===== config.mk =====
export PLATFORM = asap7
export DESIGN_NAME = pipelined_barrel_shifter
export DESIGN_NICKNAME = d
export VERILOG_FILES = /design/src/rtl/shifter_pkg.sv /design/src/rtl/shifter_stage.sv /design/src/rtl/pipelined_barrel_shifter.sv
export SDC_FILE = /design/constraint.sdc
export NUM_CORES = 1
export LEC_CHECK = 0
export CAP_MARGIN = 0
export CELL_PAD_IN_SITES_DETAIL_PLACEMENT = 1
export CELL_PAD_IN_SITES_GLOBAL_PLACEMENT = 1
export CORE_ASPECT_RATIO = 1.75
export CORE_MARGIN = 1
export CORE_UTILIZATION = 50
export CORNER = BC
export CTS_BUF_LIST = BUFx4_ASAP7_75t_R BUFx8_ASAP7_75t_R BUFx16f_ASAP7_75t_R
export DETAILED_ROUTE_END_ITERATION = 10
export DONT_BUFFER_PORTS = 1
export MAX_ROUTING_LAYER = M5
export PLACE_DENSITY_LB_ADDON = 0.1
export SYNTH_ARGS = -nofsm -noshare
export SYNTH_HDL_FRONTEND = slang
export SYNTH_SLANG_ARGS = --single-unit

===== constraint.sdc =====
# times in ps, capacitances in fF
create_clock -name clock -period 240 [get_ports clock]
set_input_delay 48 -clock clock [delete_from_list [all_inputs] [get_ports clock]]
set_output_delay 48 -clock clock [all_outputs]
set_load 2 [all_outputs]

===== src/rtl/shifter_pkg.sv =====
// rtl/shifter_pkg.sv - mode encodings and legality check shared by the barrel shifter pipeline
package shifter_pkg;

    localparam int MODE_W = 3;

    typedef enum logic [MODE_W-1:0] {
        SHIFT_SLL = 3'b000,
        SHIFT_SRL = 3'b001,
        SHIFT_SRA = 3'b010,
        SHIFT_ROL = 3'b011,
        SHIFT_ROR = 3'b100
    } shift_mode_e;

    function automatic logic is_legal_mode(input logic [MODE_W-1:0] mode);
        return (mode <= SHIFT_ROR);
    endfunction

endpackage


===== src/rtl/shifter_stage.sv =====
// rtl/shifter_stage.sv - one pipeline stage: conditional shift/rotate by 2^K plus its register
module shifter_stage
    import shifter_pkg::*;
#(
    parameter int WIDTH = 32,
    parameter int TAG_W = 5,
    parameter int K     = 0,
    localparam int SHW  = $clog2(WIDTH)
) (
    input  logic              clock,
    input  logic              ctrl_reset_n,
    input  logic              i_valid,
    input  logic [WIDTH-1:0]  i_data,
    input  logic [SHW-1:0]    i_shamt,
    input  logic [MODE_W-1:0] i_mode,
    input  logic [TAG_W-1:0]  i_tag,
    input  logic              i_err,
    input  logic              i_ready,
    output logic              o_valid,
    output logic [WIDTH-1:0]  o_data,
    output logic [SHW-1:0]    o_shamt,
    output logic [MODE_W-1:0] o_mode,
    output logic [TAG_W-1:0]  o_tag,
    output logic              o_err
);

    localparam int DIST = 1 << K;

    logic              r_valid;
    logic [WIDTH-1:0]  r_data;
    logic [SHW-1:0]    r_shamt;
    logic [MODE_W-1:0] r_mode;
    logic [TAG_W-1:0]  r_tag;
    logic              r_err;

    logic              w_load;
    logic [WIDTH-1:0]  w_shifted;

    assign w_load = !r_valid || i_ready;

    // SRA refills from the current MSB, which earlier stages never disturb, so it stays the operand sign
    always_comb begin
        w_shifted = i_data;
        if (!is_legal_mode(i_mode)) begin
            w_shifted = '0;
        end else if (i_shamt[K]) begin
            case (i_mode)
                SHIFT_SLL: w_shifted = {i_data[WIDTH-1-DIST:0], {DIST{1'b0}}};
                SHIFT_SRL: w_shifted = {{DIST{1'b0}}, i_data[WIDTH-1:DIST]};
                SHIFT_SRA: w_shifted = {{DIST{i_data[WIDTH-1]}}, i_data[WIDTH-1:DIST]};
                SHIFT_ROL: w_shifted = {i_data[WIDTH-1-DIST:0], i_data[WIDTH-1:WIDTH-DIST]};
                SHIFT_ROR: w_shifted = {i_data[DIST-1:0], i_data[WIDTH-1:DIST]};
                default:   w_shifted = '0;
            endcase
        end
    end

    always_ff @(posedge clock) begin
        if (!ctrl_reset_n) begin
            r_valid <= 1'b0;
            r_data  <= '0;
            r_shamt <= '0;
            r_mode  <= SHIFT_SLL;
            r_tag   <= '0;
            r_err   <= 1'b0;
        end else if (w_load) begin
            r_valid <= i_valid;
            if (i_valid) begin
                r_data  <= w_shifted;
                r_shamt <= i_shamt;
                r_mode  <= i_mode;
                r_tag   <= i_tag;
                r_err   <= i_err;
            end
        end
    end

    assign o_valid = r_valid;
    assign o_data  = r_data;
    assign o_shamt = r_shamt;
    assign o_mode  = r_mode;
    assign o_tag   = r_tag;
    assign o_err   = r_err;

endmodule


===== src/rtl/pipelined_barrel_shifter.sv =====
// rtl/pipelined_barrel_shifter.sv - SHW-stage pipelined shift/rotate unit with valid/ready on both sides
module pipelined_barrel_shifter
    import shifter_pkg::*;
#(
    parameter int WIDTH = 32,
    parameter int TAG_W = 5,
    localparam int SHW  = $clog2(WIDTH)
) (
    input  logic              clock,
    input  logic              ctrl_reset_n,
    input  logic              in_valid,
    output logic              in_ready,
    input  logic [WIDTH-1:0]  in_data,
    input  logic [SHW-1:0]    in_shamt,
    input  logic [MODE_W-1:0] in_mode,
    input  logic [TAG_W-1:0]  in_tag,
    output logic              out_valid,
    input  logic              out_ready,
    output logic [WIDTH-1:0]  out_data,
    output logic [TAG_W-1:0]  out_tag,
    output logic              out_err
);

    // Index 0 is the input side; index k+1 is the register output of stage k
    logic [SHW:0]      w_valid;
    logic [SHW:0]      w_ready;
    logic [WIDTH-1:0]  w_data  [0:SHW];
    logic [SHW-1:0]    w_shamt [0:SHW];
    logic [MODE_W-1:0] w_mode  [0:SHW];
    logic [TAG_W-1:0]  w_tag   [0:SHW];
    logic              w_err   [0:SHW];
    logic              w_legal;
    logic              w_unused_tail;

    assign w_legal    = is_legal_mode(in_mode);
    assign w_valid[0] = in_valid;
    assign w_data[0]  = w_legal ? in_data : '0;
    assign w_shamt[0] = in_shamt;
    assign w_mode[0]  = in_mode;
    assign w_tag[0]   = in_tag;
    assign w_err[0]   = !w_legal;

    assign w_ready[SHW] = out_ready;

    generate
        for (genvar k = 0; k < SHW; k++) begin : g_stage
            // Unrolled form of ready_k = !valid_k | ready_(k+1); avoids a combinational chain through one vector
            assign w_ready[k] = out_ready || !(&w_valid[SHW:k+1]);

            shifter_stage #(
                .WIDTH (WIDTH),
                .TAG_W (TAG_W),
                .K     (k)
            ) u_stage (
                .clock        (clock),
                .ctrl_reset_n (ctrl_reset_n),
                .i_valid      (w_valid[k]),
                .i_data       (w_data[k]),
                .i_shamt      (w_shamt[k]),
                .i_mode       (w_mode[k]),
                .i_tag        (w_tag[k]),
                .i_err        (w_err[k]),
                .i_ready      (w_ready[k+1]),
                .o_valid      (w_valid[k+1]),
                .o_data       (w_data[k+1]),
                .o_shamt      (w_shamt[k+1]),
                .o_mode       (w_mode[k+1]),
                .o_tag        (w_tag[k+1]),
                .o_err        (w_err[k+1])
            );
        end
    endgenerate

    assign in_ready      = w_ready[0];
    assign out_valid     = w_valid[SHW];
    assign out_data      = w_data[SHW];
    assign out_tag       = w_tag[SHW];
    assign out_err       = w_err[SHW];
    assign w_unused_tail = ^{w_shamt[SHW], w_mode[SHW]};

endmodule

===== asap7_excerpts/config.mk =====
# Some lines of asap7/config.mk
# The design's config.mk overrides what is set with ?=.
export DONT_USE_CELLS          = *x1p*_ASAP7* *xp*_ASAP7*
export DONT_USE_CELLS          += SDF* ICG*
export IO_PLACER_H             ?= M4
export IO_PLACER_V             ?= M5
export MIN_ROUTING_LAYER       ?= M2
export MIN_CLK_ROUTING_LAYER   ?= M4
export MAX_ROUTING_LAYER       ?= M7

===== asap7_excerpts/tech.lef =====
# Some lines of asap7/lef/asap7_tech_1x_201209.lef
LAYER M2
  TYPE ROUTING ;
  DIRECTION HORIZONTAL ;
  WIDTH 0.018 ;
  PITCH 0.045 0.036 ;
END M2
LAYER M3
  TYPE ROUTING ;
  DIRECTION VERTICAL ;
  PITCH 0.036 ;
  WIDTH 0.018 ;
END M3
LAYER M4
  TYPE ROUTING ;
  DIRECTION HORIZONTAL ;
  PITCH 0.048 ;
  WIDTH 0.024 ;
END M4
LAYER M5
  TYPE ROUTING ;
  DIRECTION VERTICAL ;
  PITCH 0.048 ;
  WIDTH 0.024 ;
END M5
LAYER M6
  TYPE ROUTING ;
  DIRECTION HORIZONTAL ;
  PITCH 0.064 ;
  WIDTH 0.032 ;
END M6
LAYER M7
  TYPE ROUTING ;
  DIRECTION VERTICAL ;
  PITCH 0.064 ;
  WIDTH 0.032 ;
  TYPE ROUTING ;
  DIRECTION VERTICAL ;
END M7
# Some lines of asap7/lef/asap7sc7p5t_28_R_1x_220121a.lef
SITE asap7sc7p5t
  CLASS CORE ;
  SIZE 0.054 BY 0.270 ;
END asap7sc7p5t

===== asap7_excerpts/setRC.tcl =====
# Some lines of asap7/setRC.tcl
# kohm/um and fF/um, for estimates until the routed wires are extracted.
set_layer_rc -layer M2 -resistance 4.62311E-02 -capacitance 1.84542E-01
set_layer_rc -layer M3 -resistance 3.63251E-02 -capacitance 1.53955E-01
set_layer_rc -layer M4 -resistance 2.03083E-02 -capacitance 1.89434E-01
set_layer_rc -layer M5 -resistance 1.93005E-02 -capacitance 1.71593E-01
set_layer_rc -layer M6 -resistance 1.18619E-02 -capacitance 1.76146E-01
set_layer_rc -layer M7 -resistance 1.25311E-02 -capacitance 1.47030E-01
set_wire_rc -signal -resistance 3.23151E-02 -capacitance 1.73323E-01
set_wire_rc -clock -resistance 5.13971E-02 -capacitance 1.44549E-01

===== asap7_excerpts/cells.lib =====
/* Parts of the Liberty data used for synthesis and timing (excerpt, values as in the source). It
   holds, for a selection of cell families, the type with the most total area after synthesis (run
   1). Some cells of the worst setup path after synthesis (run 1) are included. Some of that path's
   arcs have their delay table, with only the index points near the path's slews and loads. Of an
   arc's conditions, only those that set its delay on the path are kept. The other tables are
   samples, cut to their first index points. Units and nominal conditions, the same in each file,
   are given once. Other cells, attributes and tables are omitted. */
/* asap7/lib/NLDM/asap7sc7p5t_AO_RVT_FF_nldm_211120.lib.gz */
library (asap7sc7p5t_AO_RVT_FF_nldm_211120) {
  delay_model : table_lookup;
  capacitive_load_unit (1,ff);
  leakage_power_unit : "1pW";
  time_unit : "1ps";
  voltage_unit : "1V";
  nom_temperature : 0;
  nom_voltage : 0.77;
  operating_conditions (PVT_0P77V_0C) {
    process : 1;
    temperature : 0;
    voltage : 0.77;
  }
  lu_table_template (delay_template_7x7_x1) {
    variable_1 : input_net_transition;
    variable_2 : total_output_net_capacitance;
  }
  power_lut_template (power_template_7x7_x1) {
    variable_1 : input_transition_time;
    variable_2 : total_output_net_capacitance;
  }
  cell (AO221x1_ASAP7_75t_R) {
    area : 0.1458;
    leakage_power () {
      value : 77.6341;
    }
    pin (Y) {
      direction : output;
      function : "(A1 * A2) + (B1 * B2) + (C)";
      internal_power () {
        related_pin : "C";
        when : "(!A1 * !A2 * !B1 * !B2)";
        rise_power (power_template_7x7_x1) {
          index_1 ("5, 10, 20");
          index_2 ("0.72, 1.44, 2.88");
          values ( \
            "0.123873, 0.128835, 0.134348", \
            "0.120239, 0.124969, 0.129307", \
            "0.116455, 0.118567, 0.123091" \
          );
        }
      }
    }
    pin (A1) {
      direction : input;
      capacitance : 0.524398;
      rise_capacitance : 0.51688;
      fall_capacitance : 0.524398;
    }
    pin (A2) {
      direction : input;
      capacitance : 0.490212;
      rise_capacitance : 0.487368;
      fall_capacitance : 0.490212;
    }
    pin (B1) {
      direction : input;
      capacitance : 0.570435;
      rise_capacitance : 0.570421;
      fall_capacitance : 0.570435;
    }
    pin (B2) {
      direction : input;
      capacitance : 0.537586;
      rise_capacitance : 0.537586;
      fall_capacitance : 0.532511;
    }
    pin (C) {
      direction : input;
      capacitance : 0.534412;
      rise_capacitance : 0.526688;
      fall_capacitance : 0.534412;
    }
  }
  cell (AO32x1_ASAP7_75t_R) {
    area : 0.11664;
    pin (Y) {
      direction : output;
      function : "(A1 * A2 * A3) + (B1 * B2)";
      timing () {
        related_pin : "B1";
        timing_sense : positive_unate;
        timing_type : combinational;
        when : "(A1 * A2 * !A3 * B2)";
        cell_rise (delay_template_7x7_x1) {
          index_1 ("10, 20");
          index_2 ("0.72, 1.44");
          values ( \
            "18.3232, 21.0975", \
            "20.9916, 23.7609" \
          );
        }
      }
    }
    pin (A1) {
      direction : input;
      capacitance : 0.555933;
      rise_capacitance : 0.551033;
      fall_capacitance : 0.555933;
    }
    pin (A2) {
      direction : input;
      capacitance : 0.469737;
      rise_capacitance : 0.469737;
      fall_capacitance : 0.466388;
    }
    pin (A3) {
      direction : input;
      capacitance : 0.517448;
      rise_capacitance : 0.517448;
      fall_capacitance : 0.513832;
    }
    pin (B1) {
      direction : input;
      capacitance : 0.485909;
      rise_capacitance : 0.485159;
      fall_capacitance : 0.485909;
    }
    pin (B2) {
      direction : input;
      capacitance : 0.443089;
      rise_capacitance : 0.443089;
      fall_capacitance : 0.437955;
    }
  }
}
/* asap7/lib/NLDM/asap7sc7p5t_INVBUF_RVT_FF_nldm_220122.lib.gz */
library (asap7sc7p5t_INVBUF_RVT_FF_nldm_211120) {
  lu_table_template (delay_template_7x7_x1) {
    variable_1 : input_net_transition;
    variable_2 : total_output_net_capacitance;
  }
  cell (BUFx3_ASAP7_75t_R) {
    area : 0.08748;
    pin (Y) {
      direction : output;
      function : "A";
      timing () {
        related_pin : "A";
        timing_sense : positive_unate;
        timing_type : combinational;
        cell_rise (delay_template_7x7_x1) {
          index_1 ("10, 20");
          index_2 ("2.88, 5.76");
          values ( \
            "14.7776, 17.6644", \
            "17.495, 20.3944" \
          );
        }
      }
    }
    pin (A) {
      direction : input;
      capacitance : 0.693513;
      rise_capacitance : 0.693366;
      fall_capacitance : 0.693513;
    }
  }
  cell (INVx1_ASAP7_75t_R) {
    area : 0.04374;
    leakage_power () {
      value : 32.6162;
    }
    pin (Y) {
      direction : output;
      function : "!A";
    }
    pin (A) {
      direction : input;
      capacitance : 0.683716;
      rise_capacitance : 0.683678;
      fall_capacitance : 0.683716;
    }
  }
}
/* asap7/lib/NLDM/asap7sc7p5t_SIMPLE_RVT_FF_nldm_211120.lib.gz */
library (asap7sc7p5t_SIMPLE_RVT_FF_nldm_250407) {
  lu_table_template (delay_template_7x7) {
    variable_1 : input_net_transition;
    variable_2 : total_output_net_capacitance;
  }
  cell (AND2x2_ASAP7_75t_R) {
    area : 0.08748;
    pin (Y) {
      direction : output;
      function : "(A * B)";
      timing () {
        related_pin : "B";
        timing_sense : positive_unate;
        timing_type : combinational;
        cell_rise (delay_template_7x7) {
          index_1 ("10, 20");
          index_2 ("1.44, 2.88, 5.76, 11.52");
          values ( \
            "16.0074, 18.5079, 22.8394, 30.7643", \
            "18.674, 21.1732, 25.5252, 33.439" \
          );
        }
      }
    }
    pin (A) {
      direction : input;
      capacitance : 0.565527;
      rise_capacitance : 0.565527;
      fall_capacitance : 0.554236;
    }
    pin (B) {
      direction : input;
      capacitance : 0.577011;
      rise_capacitance : 0.576139;
      fall_capacitance : 0.577011;
    }
  }
  cell (NAND2x1_ASAP7_75t_R) {
    area : 0.08748;
    cell_leakage_power : 73.0228;
    leakage_power () {
      value : 73.0228;
    }
    pin (Y) {
      direction : output;
      function : "(!A) + (!B)";
    }
    pin (A) {
      direction : input;
      capacitance : 1.07898;
      rise_capacitance : 1.07898;
      fall_capacitance : 1.04531;
    }
    pin (B) {
      direction : input;
      capacitance : 1.08055;
      rise_capacitance : 1.07894;
      fall_capacitance : 1.08055;
    }
  }
  cell (NAND2x2_ASAP7_75t_R) {
    area : 0.1458;
    pin (Y) {
      direction : output;
      function : "(!A) + (!B)";
      timing () {
        related_pin : "B";
        timing_sense : negative_unate;
        timing_type : combinational;
        cell_rise (delay_template_7x7) {
          index_1 ("10, 20, 40");
          index_2 ("2.88, 5.76, 11.52");
          values ( \
            "10.0419, 14.0515, 21.8378", \
            "12.9648, 17.418, 25.23", \
            "17.103, 22.9483, 32.1045" \
          );
        }
      }
    }
    pin (A) {
      direction : input;
      capacitance : 2.09909;
      rise_capacitance : 2.09909;
      fall_capacitance : 2.03619;
    }
    pin (B) {
      direction : input;
      capacitance : 2.22176;
      rise_capacitance : 2.21795;
      fall_capacitance : 2.22176;
    }
  }
  cell (OR3x2_ASAP7_75t_R) {
    area : 0.10206;
    pin (Y) {
      direction : output;
      function : "(A) + (B) + (C)";
      timing () {
        related_pin : "C";
        timing_sense : positive_unate;
        timing_type : combinational;
        cell_fall (delay_template_7x7) {
          index_1 ("10, 20, 40");
          index_2 ("5.76, 11.52, 23.04");
          values ( \
            "32.9567, 40.8896, 55.0685", \
            "34.6591, 42.5824, 56.7753", \
            "37.7433, 45.7129, 59.8987" \
          );
        }
      }
    }
    pin (A) {
      direction : input;
      capacitance : 0.654571;
      rise_capacitance : 0.654571;
      fall_capacitance : 0.653536;
    }
    pin (B) {
      direction : input;
      capacitance : 0.613134;
      rise_capacitance : 0.601292;
      fall_capacitance : 0.613134;
    }
    pin (C) {
      direction : input;
      capacitance : 0.643408;
      rise_capacitance : 0.630368;
      fall_capacitance : 0.643408;
    }
  }
}
/* asap7/lib/NLDM/asap7sc7p5t_SEQ_RVT_FF_nldm_220123.lib */
library (asap7sc7p5t_SEQ_RVT_FF_nldm_220123) {
  power_lut_template (passive_power_template_7x1) {
    variable_1 : input_transition_time;
  }
  cell (DFFHQNx1_ASAP7_75t_R) {
    area : 0.2916;
    leakage_power () {
      value : 150.698;
    }
    pin (QN) {
      direction : output;
      function : "IQN";
    }
    pin (CLK) {
      direction : input;
      capacitance : 0.52201;
      rise_capacitance : 0.517449;
      fall_capacitance : 0.52201;
      internal_power () {
        when : "(!D * !QN)";
        fall_power (passive_power_template_7x1) {
          index_1 ("5, 10");
          values ( \
            "0.729938, 0.724046" \
          );
        }
      }
    }
    pin (D) {
      direction : input;
      capacitance : 0.62135;
      rise_capacitance : 0.62135;
      fall_capacitance : 0.619256;
    }
    ff (IQN,IQNN) {
      clocked_on : "CLK";
      next_state : "!D";
    }
  }
}

Use of the excerpt's cells after synthesis (run 1)
{ "synth_cell_usage": {"columns": ["cell_type", "n", "area_um2"], "rows": [
  ["DFFHQNx1", 217, 63.277],
  ["AO221x1", 126, 18.371],
  ["AO32x1", 142, 16.563],
  ["NAND2x1", 145, 12.685],
  ["INVx1", 213, 9.317],
  ["AND2x2", 70, 6.124],
  ["BUFx3", 5, 0.437],
  ["NAND2x2", 2, 0.292],
  ["OR3x2", 1, 0.102],
  ["other types (20)", 362, 35.152],
  ["all cells", 1283, 162.319]
]} }

Worst setup path after synthesis (run 1), arc by arc
Ideal clock, no wire load.
{ "synth_launch": {"kind": "input -> register", "port_arrival_ps": 48.0} }
{ "synth_arcs": {"columns": ["cell_type", "pins", "edges", "input_transition_ps", "fanout", "load_cap_fF", "cell_delay_ps", "t_out_ps"], "rows": [
  ["OR4x1", "D->Y", "fall->fall", 0.0, 5, 4.04, 35.5, 83.5],
  ["OR3x2", "C->Y", "fall->fall", 26.3, 7, 5.77, 35.6, 119.1],
  ["NAND2x2", "B->Y", "fall->rise", 21.3, 6, 3.94, 14.9, 134.0],
  ["AND2x2", "B->Y", "rise->rise", 17.7, 5, 3.05, 20.8, 154.8],
  ["BUFx3", "A->Y", "rise->rise", 13.3, 10, 5.00, 17.8, 172.6],
  ["AO32x1", "B1->Y", "rise->rise", 13.3, 1, 0.62, 18.8, 191.5]
]} }
{ "synth_capture": {"t_arrival_ps": 191.5, "t_required_ps": 224.6, "slack_ps": 33.2} }

==> flow_summary.ini, run 1 <==
[placement]
hpwl_um = 2780
portBuffers = 0
place.gp.congestion = 0.688
place_ws_ps = 15.0
placed_area_um2 = 162

[setup_path]
reg2reg_from = g_stage[2].u_stage.o_valid$_SDFFE_PN0P_
cp_max_fo = 14
critPathSlowestCell = DFFHQNx1
cp-end-kind = output pin
arrival_ps = 186
r2r_cells = 5
crit_chain = OR4x1 -> OR3x2 -> BUFx6f
reg2reg_to = g_stage[0].u_stage.o_data[9]$_SDFFE_PN0P_
worstSetupPathType = reg -> out
cp.required_ps = 192
cp_top_family = simple AND/OR/NAND/NOR gates
crit_buf_inv = 1
reg2reg_slack_ps = 20
cpPeakStageDelay_ps = 39
start_kind = register

[grt]
global_route.usage.m4 = 0.0184
grt_pass1_wl_um = 5420
m2_usage = 0.188
grt_max_degree = 80
grt_pass1_vias = 10451
overflow = 0
grt_usage = 0.131
busiest_layer = M3
grt_use_m3 = 0.244

[power_and_ir_drop]
pwr_density_cell_nw_per_um2 = 16900
p_leak_nw = 101
peakVddDrop_mv = 6.68

[synthesis]
syn_nets = 1332
syn-cell-area_um2 = 162
seq_area_frac_synth = 0.390
avgSynthCellArea_um2 = 0.127
ys_seq_elements = 217
synth_cell_type_count = 29
synthCells = 1283
ys.warnings.count = 1

[layout]
layout-drive-gt1-share = 0.211
final_common_cell = DFFHQNx1
stdcell_area_um2 = 168
antenna_cells = 0
layout_common_cells = DFFHQNx1, INVx1, NAND2x1
nets = 1286
area_growth_pct = 3.56

[route]
first_pass_iters = 6
wl_um = 3500
drtIter0Drc = 462
route.vias.total = 11269
routedWlPerCell_um = 2.47
viasPerCell = 7.95
drcViolationCount = 0
postRouteAntennaNets = 0

[timing]
fmax_mhz = 4270
period_share = 0.975
rsz0062_at_grt = no
maxSlewHeadroom = 0.572
period_minus_slack_ps = 234
setup_slack_ps = 6.04
drv_slew = 0
worst_pin_slew_ps = 137
setup_tns_ps = 0
skew_ps = 5.74
setup_viol = 0
hold_viol = 0

[min_path]
hold_class = in -> reg
hold_depth = 2
hold_start = out_ready
min_to = g_stage[3].u_stage.o_valid$_SDFFE_PN0P_

[clock_tree]
clkSlewWorstSetupHoldPaths_ps = 15
cts_root_buffer = BUFx8
cts.path.max_buffers = 3
htreeDepth = 1
cts.sinks = 217
numCtsBuffers = 13
insertion_delay_ps = 61
cts_tree = built

[die]
core_um2 = 318
pin_count = 89
die-height_um = 25.8
die_x_um = 15.6
dieArea_um2 = 404
num_rows = 87
start_util = 0.510

[run]
maxCapViolCount = 0

[outcome]
status = completed
## worst register-to-register path, delay by kind of cell, from the launching register on
| kind | cells | stage delay (ps) |
|---|---|---|
| DFF | 1 | 39 |
| buffers and inverters | 1 | 17 |
| and+or+nand+nor | 2 | 67 |
| AOI/OAI and AO/OA | 2 | 95 |
## area by class of cell
class / instances / area [um2]
Tap cell: 174 / 5.07
Timing Repair Buffer: 50 / 4.36
Fill cell: 2108 / 150
Sequential cell: 217 / 63.3
Multi-Input combinational cell: 742 / 81.3
Inverter: 213 / 9.32
Clock buffer: 17 / 4.29
Clock inverter: 4 / 0.423
## sequential cells by signal, indices dropped and copies added (netlist names)
register	flops
g_stage.u_stage.o_mode	12
g_stage.u_stage.o_data	160
g_stage.u_stage.o_err	5
g_stage.u_stage.o_valid	5
g_stage.u_stage.o_tag	25
g_stage.u_stage.o_shamt	10
## power by group
group | switching [W] | internal [W]
sequential | 0.0000357 | 0.00142
combinational | 0.000221 | 0.000173
clock | 0.000484 | 0.000508
## how the worst max path moves through the flow
stage                                                  startpoint                                    endpoint  slack (ps)  depth (start not counted)
after floorplan                                         out_ready  g_stage[0].u_stage.o_data[30]$_SDFFE_PN0P_          33                          6
after global placement                                  out_ready  g_stage[2].u_stage.o_data[16]$_SDFFE_PN0P_          16                          5
after detailed placement                                out_ready   g_stage[2].u_stage.o_data[8]$_SDFFE_PN0P_          15                          5
after CTS                 g_stage[4].u_stage.o_valid$_SDFFE_PN0P_                                    in_ready           2                          3
after global routing      g_stage[2].u_stage.o_valid$_SDFFE_PN0P_                                    in_ready         0.4                          3
final                     g_stage[2].u_stage.o_valid$_SDFFE_PN0P_                                    in_ready           6                          3
## synth_stat cells
library cell  instances  area [um2]
BUFx3                 5       0.437
NAND3x1               1       0.160
OAI21x1              15        1.75
DFFHQNx1            217        63.3
BUFx6f                3       0.437
AND2x2               70        6.12
NAND2x1             145        12.7
OAI22x1              16        2.33
OR3x1                 3       0.262
OA22x2               16        2.33
AO33x2                1       0.146
AO21x1               75        6.56
XNOR2x2               3       0.481
XOR2x2                2       0.321
AO32x1              142        16.6
INVx1               213        9.32
OR3x2                 1       0.102
NAND2x2               2       0.292
NOR2x1               11       0.962
BUFx2               103        7.51
OR4x1                 2       0.204
AND3x1                8       0.700
OA21x2                7       0.714
AOI21x1               3       0.350
AO221x1             126        18.4
OA211x2              54        6.30
OR2x2                34        2.97
AOI211x1              2       0.350
AND4x1                3       0.306
## logic make-up after synthesis
kind of cell	share of synthesized area
flops	0.390
buf+inv	0.109
compound gates	0.344
simple gates	0.153
xor+xnor	0.00494
## through the flow
stage	hold WS, ps	total power (W)	instances	utilization
final	3.68	0.00284	1417	0.528
after global routing	-1.99	0.00291	1417	0.528
after CTS	0.697	0.00286	1415	0.527
after detailed placement	39.8	0.00189	1374	0.508
after global placement	38.7	0.00189	1374	0.508
after floorplan	37.8	0.00187	1283	-
## layer usage
layer	wire length, um	part of all wire
M2	1240	0.35
M3	1960	0.56
M4	181	0.052
M5	121	0.035
M6	0	0
M7	0	0
## what timing repair did
action,CTS,global route
setup buffers,4,1
hold buffers,16,1
endpoints found under the setup margin,1,1
pin swaps,2,1
hold endpoints to repair,15,3
gates resized for setup,2,0
No activity file was read; power rests on OpenSTA's default activity.
==> run 2: changes to the inputs <==
--- a/config.mk
+++ b/config.mk
@@ -18,3 +18,3 @@
 export MAX_ROUTING_LAYER = M5
-export PLACE_DENSITY_LB_ADDON = 0.1
+export PLACE_DENSITY_LB_ADDON = 0.12
 export SYNTH_ARGS = -nofsm -noshare
==> constraint.sdc (replaced) <==
# times in ps, capacitances in fF
create_clock -name clock -period 220 [get_ports clock]
set_input_delay 11 -clock clock [delete_from_list [all_inputs] [get_ports clock]]
set_output_delay 11 -clock clock [all_outputs]
set_load 2 [all_outputs]
==> flow_summary.ini, run 2 (synthesis gave the netlist of run 1 again) <==
[timing]
period_share = 0.984
skew_ps = 6.35
period_minus_slack_ps = 217
worst_pin_slew_ps = 188
maxSlewHeadroom = 0.412
setup_tns_ps = 0
rsz0062_at_grt = no
hold_viol = 0
fmax_mhz = 4620
setup_viol = 0
drv_slew = 0

[min_path]
hold_class = in -> reg

[route]
drtIter0Drc = 513
routedWlPerCell_um = 2.53
route.m3.wl_um = 2270
drcViolationCount = 0
postRouteAntennaNets = 0
wl_um = 4090
viasPerCell = 7.72
route.m4.wl_um = 244
first_pass_iters = 5
route.vias.total = 12464
top_layer_used = M5
wl_m2_um = 1410

[die]
die_x_um = 15.6
die-height_um = 25.8
pin_count = 89
dieArea_um2 = 404
num_rows = 87
start_util = 0.510
core_um2 = 318

[clock_tree]
cts_root_buffer = BUFx8
clkSlewWorstSetupHoldPaths_ps = 15
cts_tree = built
cts.path.max_buffers = 3
htreeDepth = 1
numCtsBuffers = 12
insertion_delay_ps = 62
cts.sinks = 217

[power_and_ir_drop]
pwr_density_cell_nw_per_um2 = 17500
peakVddDrop_mv = 6.98
netSwitchingPower_w = 0.000836
pwr-share-clk = 0.329
seq_power_share = 0.500
p_int_w = 0.00235
switching_share = 0.263
p_leak_nw = 111
combPwrFrac = 0.171

[setup_path]
arrival_ps = 273
crit_buf_inv = 1
cpPeakStageDelay_ps = 49
cp_top_family = compound AO/OA/AOI/OAI gates
critPathSlowestCell = OA211x2
cp-end-kind = register
crit_chain = OR4x1 -> OR3x2 -> OA211x2 -> AO32x1 -> BUFx2
start_kind = register
cp_max_fo = 16
cp.required_ps = 276
worstSetupPathType = reg -> reg

[grt]
grt_pass1_vias = 11940
grt_pass1_wl_um = 6280
grt_usage = 0.152
grt_max_degree = 76
overflow = 0

[layout]
largest_reg_flops = 160
nets = 1483
layout-drive-gt1-share = 0.319
layout_common_cells = DFFHQNx1, INVx1, BUFx2
final_core_util = 0.573
area_growth_pct = 12.4
antenna_cells = 0
final_common_cell = DFFHQNx1

[placement]
place.gp.congestion = 0.698
portBuffers = 0
hpwl_um = 2790

[outcome]
status = completed

[run]
maxCapViolCount = 0
## run 2: per-stage QoR
stage	setup slack, ps	total power, W	cells	instance area (um2)	hold slack, ps
3_5_place_dp	6.72	0.00206	1380	162	19.0
6_report	3.44	0.00318	1614	182	4.01
3_3_place_gp	7.19	0.00206	1380	162	18.4
2_1_floorplan	17.6	0.00204	1283	162	22.1
5_1_grt	0.339	0.00325	1614	182	2.42
4_1_cts	0.0259	0.00317	1613	182	0.0725
## run 2: layout make-up
| cell class | count | area [um2] |
|---|---|---|
| clock inverter | 2 | 0.131 |
| sequential | 217 | 63.3 |
| tap | 174 | 5.07 |
| clock buffer | 18 | 4.32 |
| inverter | 213 | 9.32 |
| fill | 2283 | 136 |
| timing repair buffer | 247 | 18.8 |
| multi-input combinational | 743 | 81.5 |
## run 2: repair_timing
action,CTS,global route
hold buffers,213,0
setup endpoints to repair,0,15
resized for setup,0,3
hold endpoints to repair,113,0
setup buffers,0,0
## run 2: path summary, 6_finish.rpt
check	start	to	slack (ps)	depth (start not counted)
worst max-delay path	g_stage[2].u_stage.o_valid$_SDFFE_PN0P_	g_stage[0].u_stage.o_data[1]$_SDFFE_PN0P_	3	5
worst min-delay path	in_data[1]	g_stage[0].u_stage.o_data[0]$_SDFFE_PN0P_	4	4
worst max register to register	g_stage[2].u_stage.o_valid$_SDFFE_PN0P_	g_stage[0].u_stage.o_data[1]$_SDFFE_PN0P_	3	5
worst min register to register	g_stage[2].u_stage.o_valid$_SDFFE_PN0P_	g_stage[3].u_stage.o_valid$_SDFFE_PN0P_	40	1
## run 2: per-layer routing
| layer | up-vias | GRT usage |
|---|---|---|
| M4 | 85 | 0.0147 |
| M3 | 697 | 0.279 |
| M1 | 4941 | - |
| M6 | 0 | - |
| M2 | 6741 | 0.233 |
| M7 | - | - |
| M5 | 0 | 0.0330 |
## run 2: worst register-to-register path: stages (launching register included)
cell      delay (ps)
DFFHQNx1          44
OR4x1             36
OR3x2             37
OA211x2           50
AO32x1            32
BUFx2             15
## run 2: power groups by stage
stage               clock network [W]  logic (W)  registers, W
global route                  0.00109   0.000567       0.00159
floorplan                           0   0.000409       0.00163
CTS                           0.00106   0.000527       0.00159
finish                        0.00105   0.000546       0.00159
detailed placement                  0   0.000420       0.00164
global placement                    0   0.000419       0.00164
==> run 3: changes to the inputs <==
- PLACE_DENSITY_LB_ADDON: 0.12 -> 0.1
==> flow_summary.ini, run 3 (synthesis gave the netlist of run 1 again) <==
[setup_path]
cp_max_fo = 32
worstSetupPathType = reg -> reg
cp-end-kind = register
cp.required_ps = 270
reg2reg_to = g_stage[1].u_stage.o_data[20]$_SDFFE_PN0P_
reg2reg_from = g_stage[2].u_stage.o_valid$_SDFFE_PN0P_
reg2reg_slack_ps = 15
arrival_ps = 254
start_kind = register
r2r_cells = 6

[layout]
layout-drive-gt1-share = 0.323
nets = 1492
largest_reg_flops = 160
final.fill_count = 2327
antenna_cells = 0
multi_input_area_um2 = 81.5
stdcell_area_um2 = 183
final_common_cell = BUFx2
area_growth_pct = 13.0
layout_common_cells = BUFx2, DFFHQNx1, INVx1
register_area_um2 = 63.3

[clock_tree]
cts.path.max_buffers = 3
cts_root_buffer = BUFx8
cts_tree = built
htreeDepth = 1
numCtsBuffers = 13
cts.sinks = 217
clkSlewWorstSetupHoldPaths_ps = 14
insertion_delay_ps = 62

[timing]
worst_pin_slew_ps = 201
holdWs_ps = 6.32
setup_tns_ps = 0
drv_slew = 0
fmax_mhz = 4890
skew_ps = 5.88
period_minus_slack_ps = 205
rsz0062_at_grt = no
setup_viol = 0
setup_slack_ps = 15.4
hold_viol = 0
period_share = 0.930
maxSlewHeadroom = 0.372

[grt]
overflow = 0
grt_usage = 0.156
grt_pass1_wl_um = 6360
grt_pass1_vias = 11859
grt_max_degree = 76

[route]
drcViolationCount = 0
first_pass_iters = 5
routedWlPerCell_um = 2.54
viasPerCell = 7.76
route.vias.total = 12581
postRouteAntennaNets = 0
wl_um = 4130
drtIter0Drc = 496

[placement]
portBuffers = 0
place.gp.congestion = 0.703
place_ws_ps = 14.5
hpwl_um = 2820
placed_area_um2 = 163

[power_and_ir_drop]
peakVddDrop_mv = 6.62
p_leak_nw = 112
pwr_density_cell_nw_per_um2 = 17700

[die]
num_rows = 87
core_um2 = 318
pin_count = 89
dieArea_um2 = 404
die-height_um = 25.8
start_util = 0.510
die_x_um = 15.6

[min_path]
hold_start = in_shamt[3]
hold_class = in -> reg
min_to = g_stage[0].u_stage.o_shamt[3]$_SDFFE_PN0P_
hold_depth = 5

[run]
maxCapViolCount = 0

[outcome]
status = completed
## run 3: cell types whose count changed in the layout (fill, tap and decap cells not counted)
cell / delta
INVx3: -1
BUFx4: -2
BUFx2: +4
BUFx3: +6
BUFx6f: -2
BUFx8: +2
CKINVDCx14: +1
## run 3: how the worst max path moves through the flow
stage / startpoint / endpoint / slack (ps) / depth (start not counted)
2_1_floorplan: g_stage[3].u_stage.o_valid$_SDFFE_PN0P_ / g_stage[0].u_stage.o_data[30]$_SDFFE_PN0P_ / 18 / 6
3_3_place_gp: g_stage[2].u_stage.o_valid$_SDFFE_PN0P_ / g_stage[0].u_stage.o_data[31]$_SDFFE_PN0P_ / 16 / 5
3_5_place_dp: g_stage[2].u_stage.o_valid$_SDFFE_PN0P_ / g_stage[0].u_stage.o_data[31]$_SDFFE_PN0P_ / 14 / 5
4_1_cts: g_stage[2].u_stage.o_valid$_SDFFE_PN0P_ / g_stage[0].u_stage.o_data[8]$_SDFFE_PN0P_ / 4 / 5
5_1_grt: g_stage[2].u_stage.o_valid$_SDFFE_PN0P_ / in_ready / 8 / 3
6_report: g_stage[2].u_stage.o_valid$_SDFFE_PN0P_ / g_stage[1].u_stage.o_data[20]$_SDFFE_PN0P_ / 15 / 6
## run 3: final cells by class
cell class | count | area share
flip-flops and latches | 217 | 0.345
well taps | 174 | 0.0277
multi-input cells | 743 | 0.444
inverters | 213 | 0.0508
clock buffers | 18 | 0.0243
clock inverters | 2 | 0.00254
repair buffers | 255 | 0.105
## run 3: worst max-delay path, stage by stage, from the launching register on
cell and delay, ps:
DFFHQNx1 38, OR4x1 32, BUFx3 18, NOR2x1 9, OR2x2 18, AND2x2 37, AO32x1 32
## run 3: per-layer routing
| layer | track usage | part of all wire | wire length [um] | vias up |
|---|---|---|---|---|
| M1 | - | - | - | 4958 |
| M4 | 0.0159 | 0.065 | 268 | 82 |
| M5 | 0.0287 | 0.031 | 126 | 0 |
| M7 | - | 0 | 0 | - |
| M6 | - | 0 | 0 | 0 |
| M3 | 0.293 | 0.57 | 2350 | 691 |
| M2 | 0.232 | 0.33 | 1380 | 6850 |
## run 3: per-stage QoR
stage | instances | util | total power, W
after floorplan | 1283 | - | 0.00204
after global placement | 1384 | 0.510 | 0.00206
after detailed placement | 1384 | 0.510 | 0.00206
after CTS | 1621 | 0.576 | 0.00323
after global routing | 1622 | 0.576 | 0.00331
final | 1622 | 0.576 | 0.00324
## run 3: timing repair
action / 4_1_cts / 5_1_grt
hold endpoints to repair: 127 / 0
gates resized for setup: 0 / 1
hold buffers: 217 / 0
setup buffers: 0 / 0
endpoints found under the setup margin: 0 / 22
## run 3: power breakdown
part           leakage (nW)  total, W  internal, W  switching, W
sequential             35.6   0.00159      0.00155     0.0000415
clock                  4.59   0.00110     0.000570      0.000531
combinational          71.8  0.000548     0.000255      0.000293
total                   112   0.00324      0.00238      0.000866
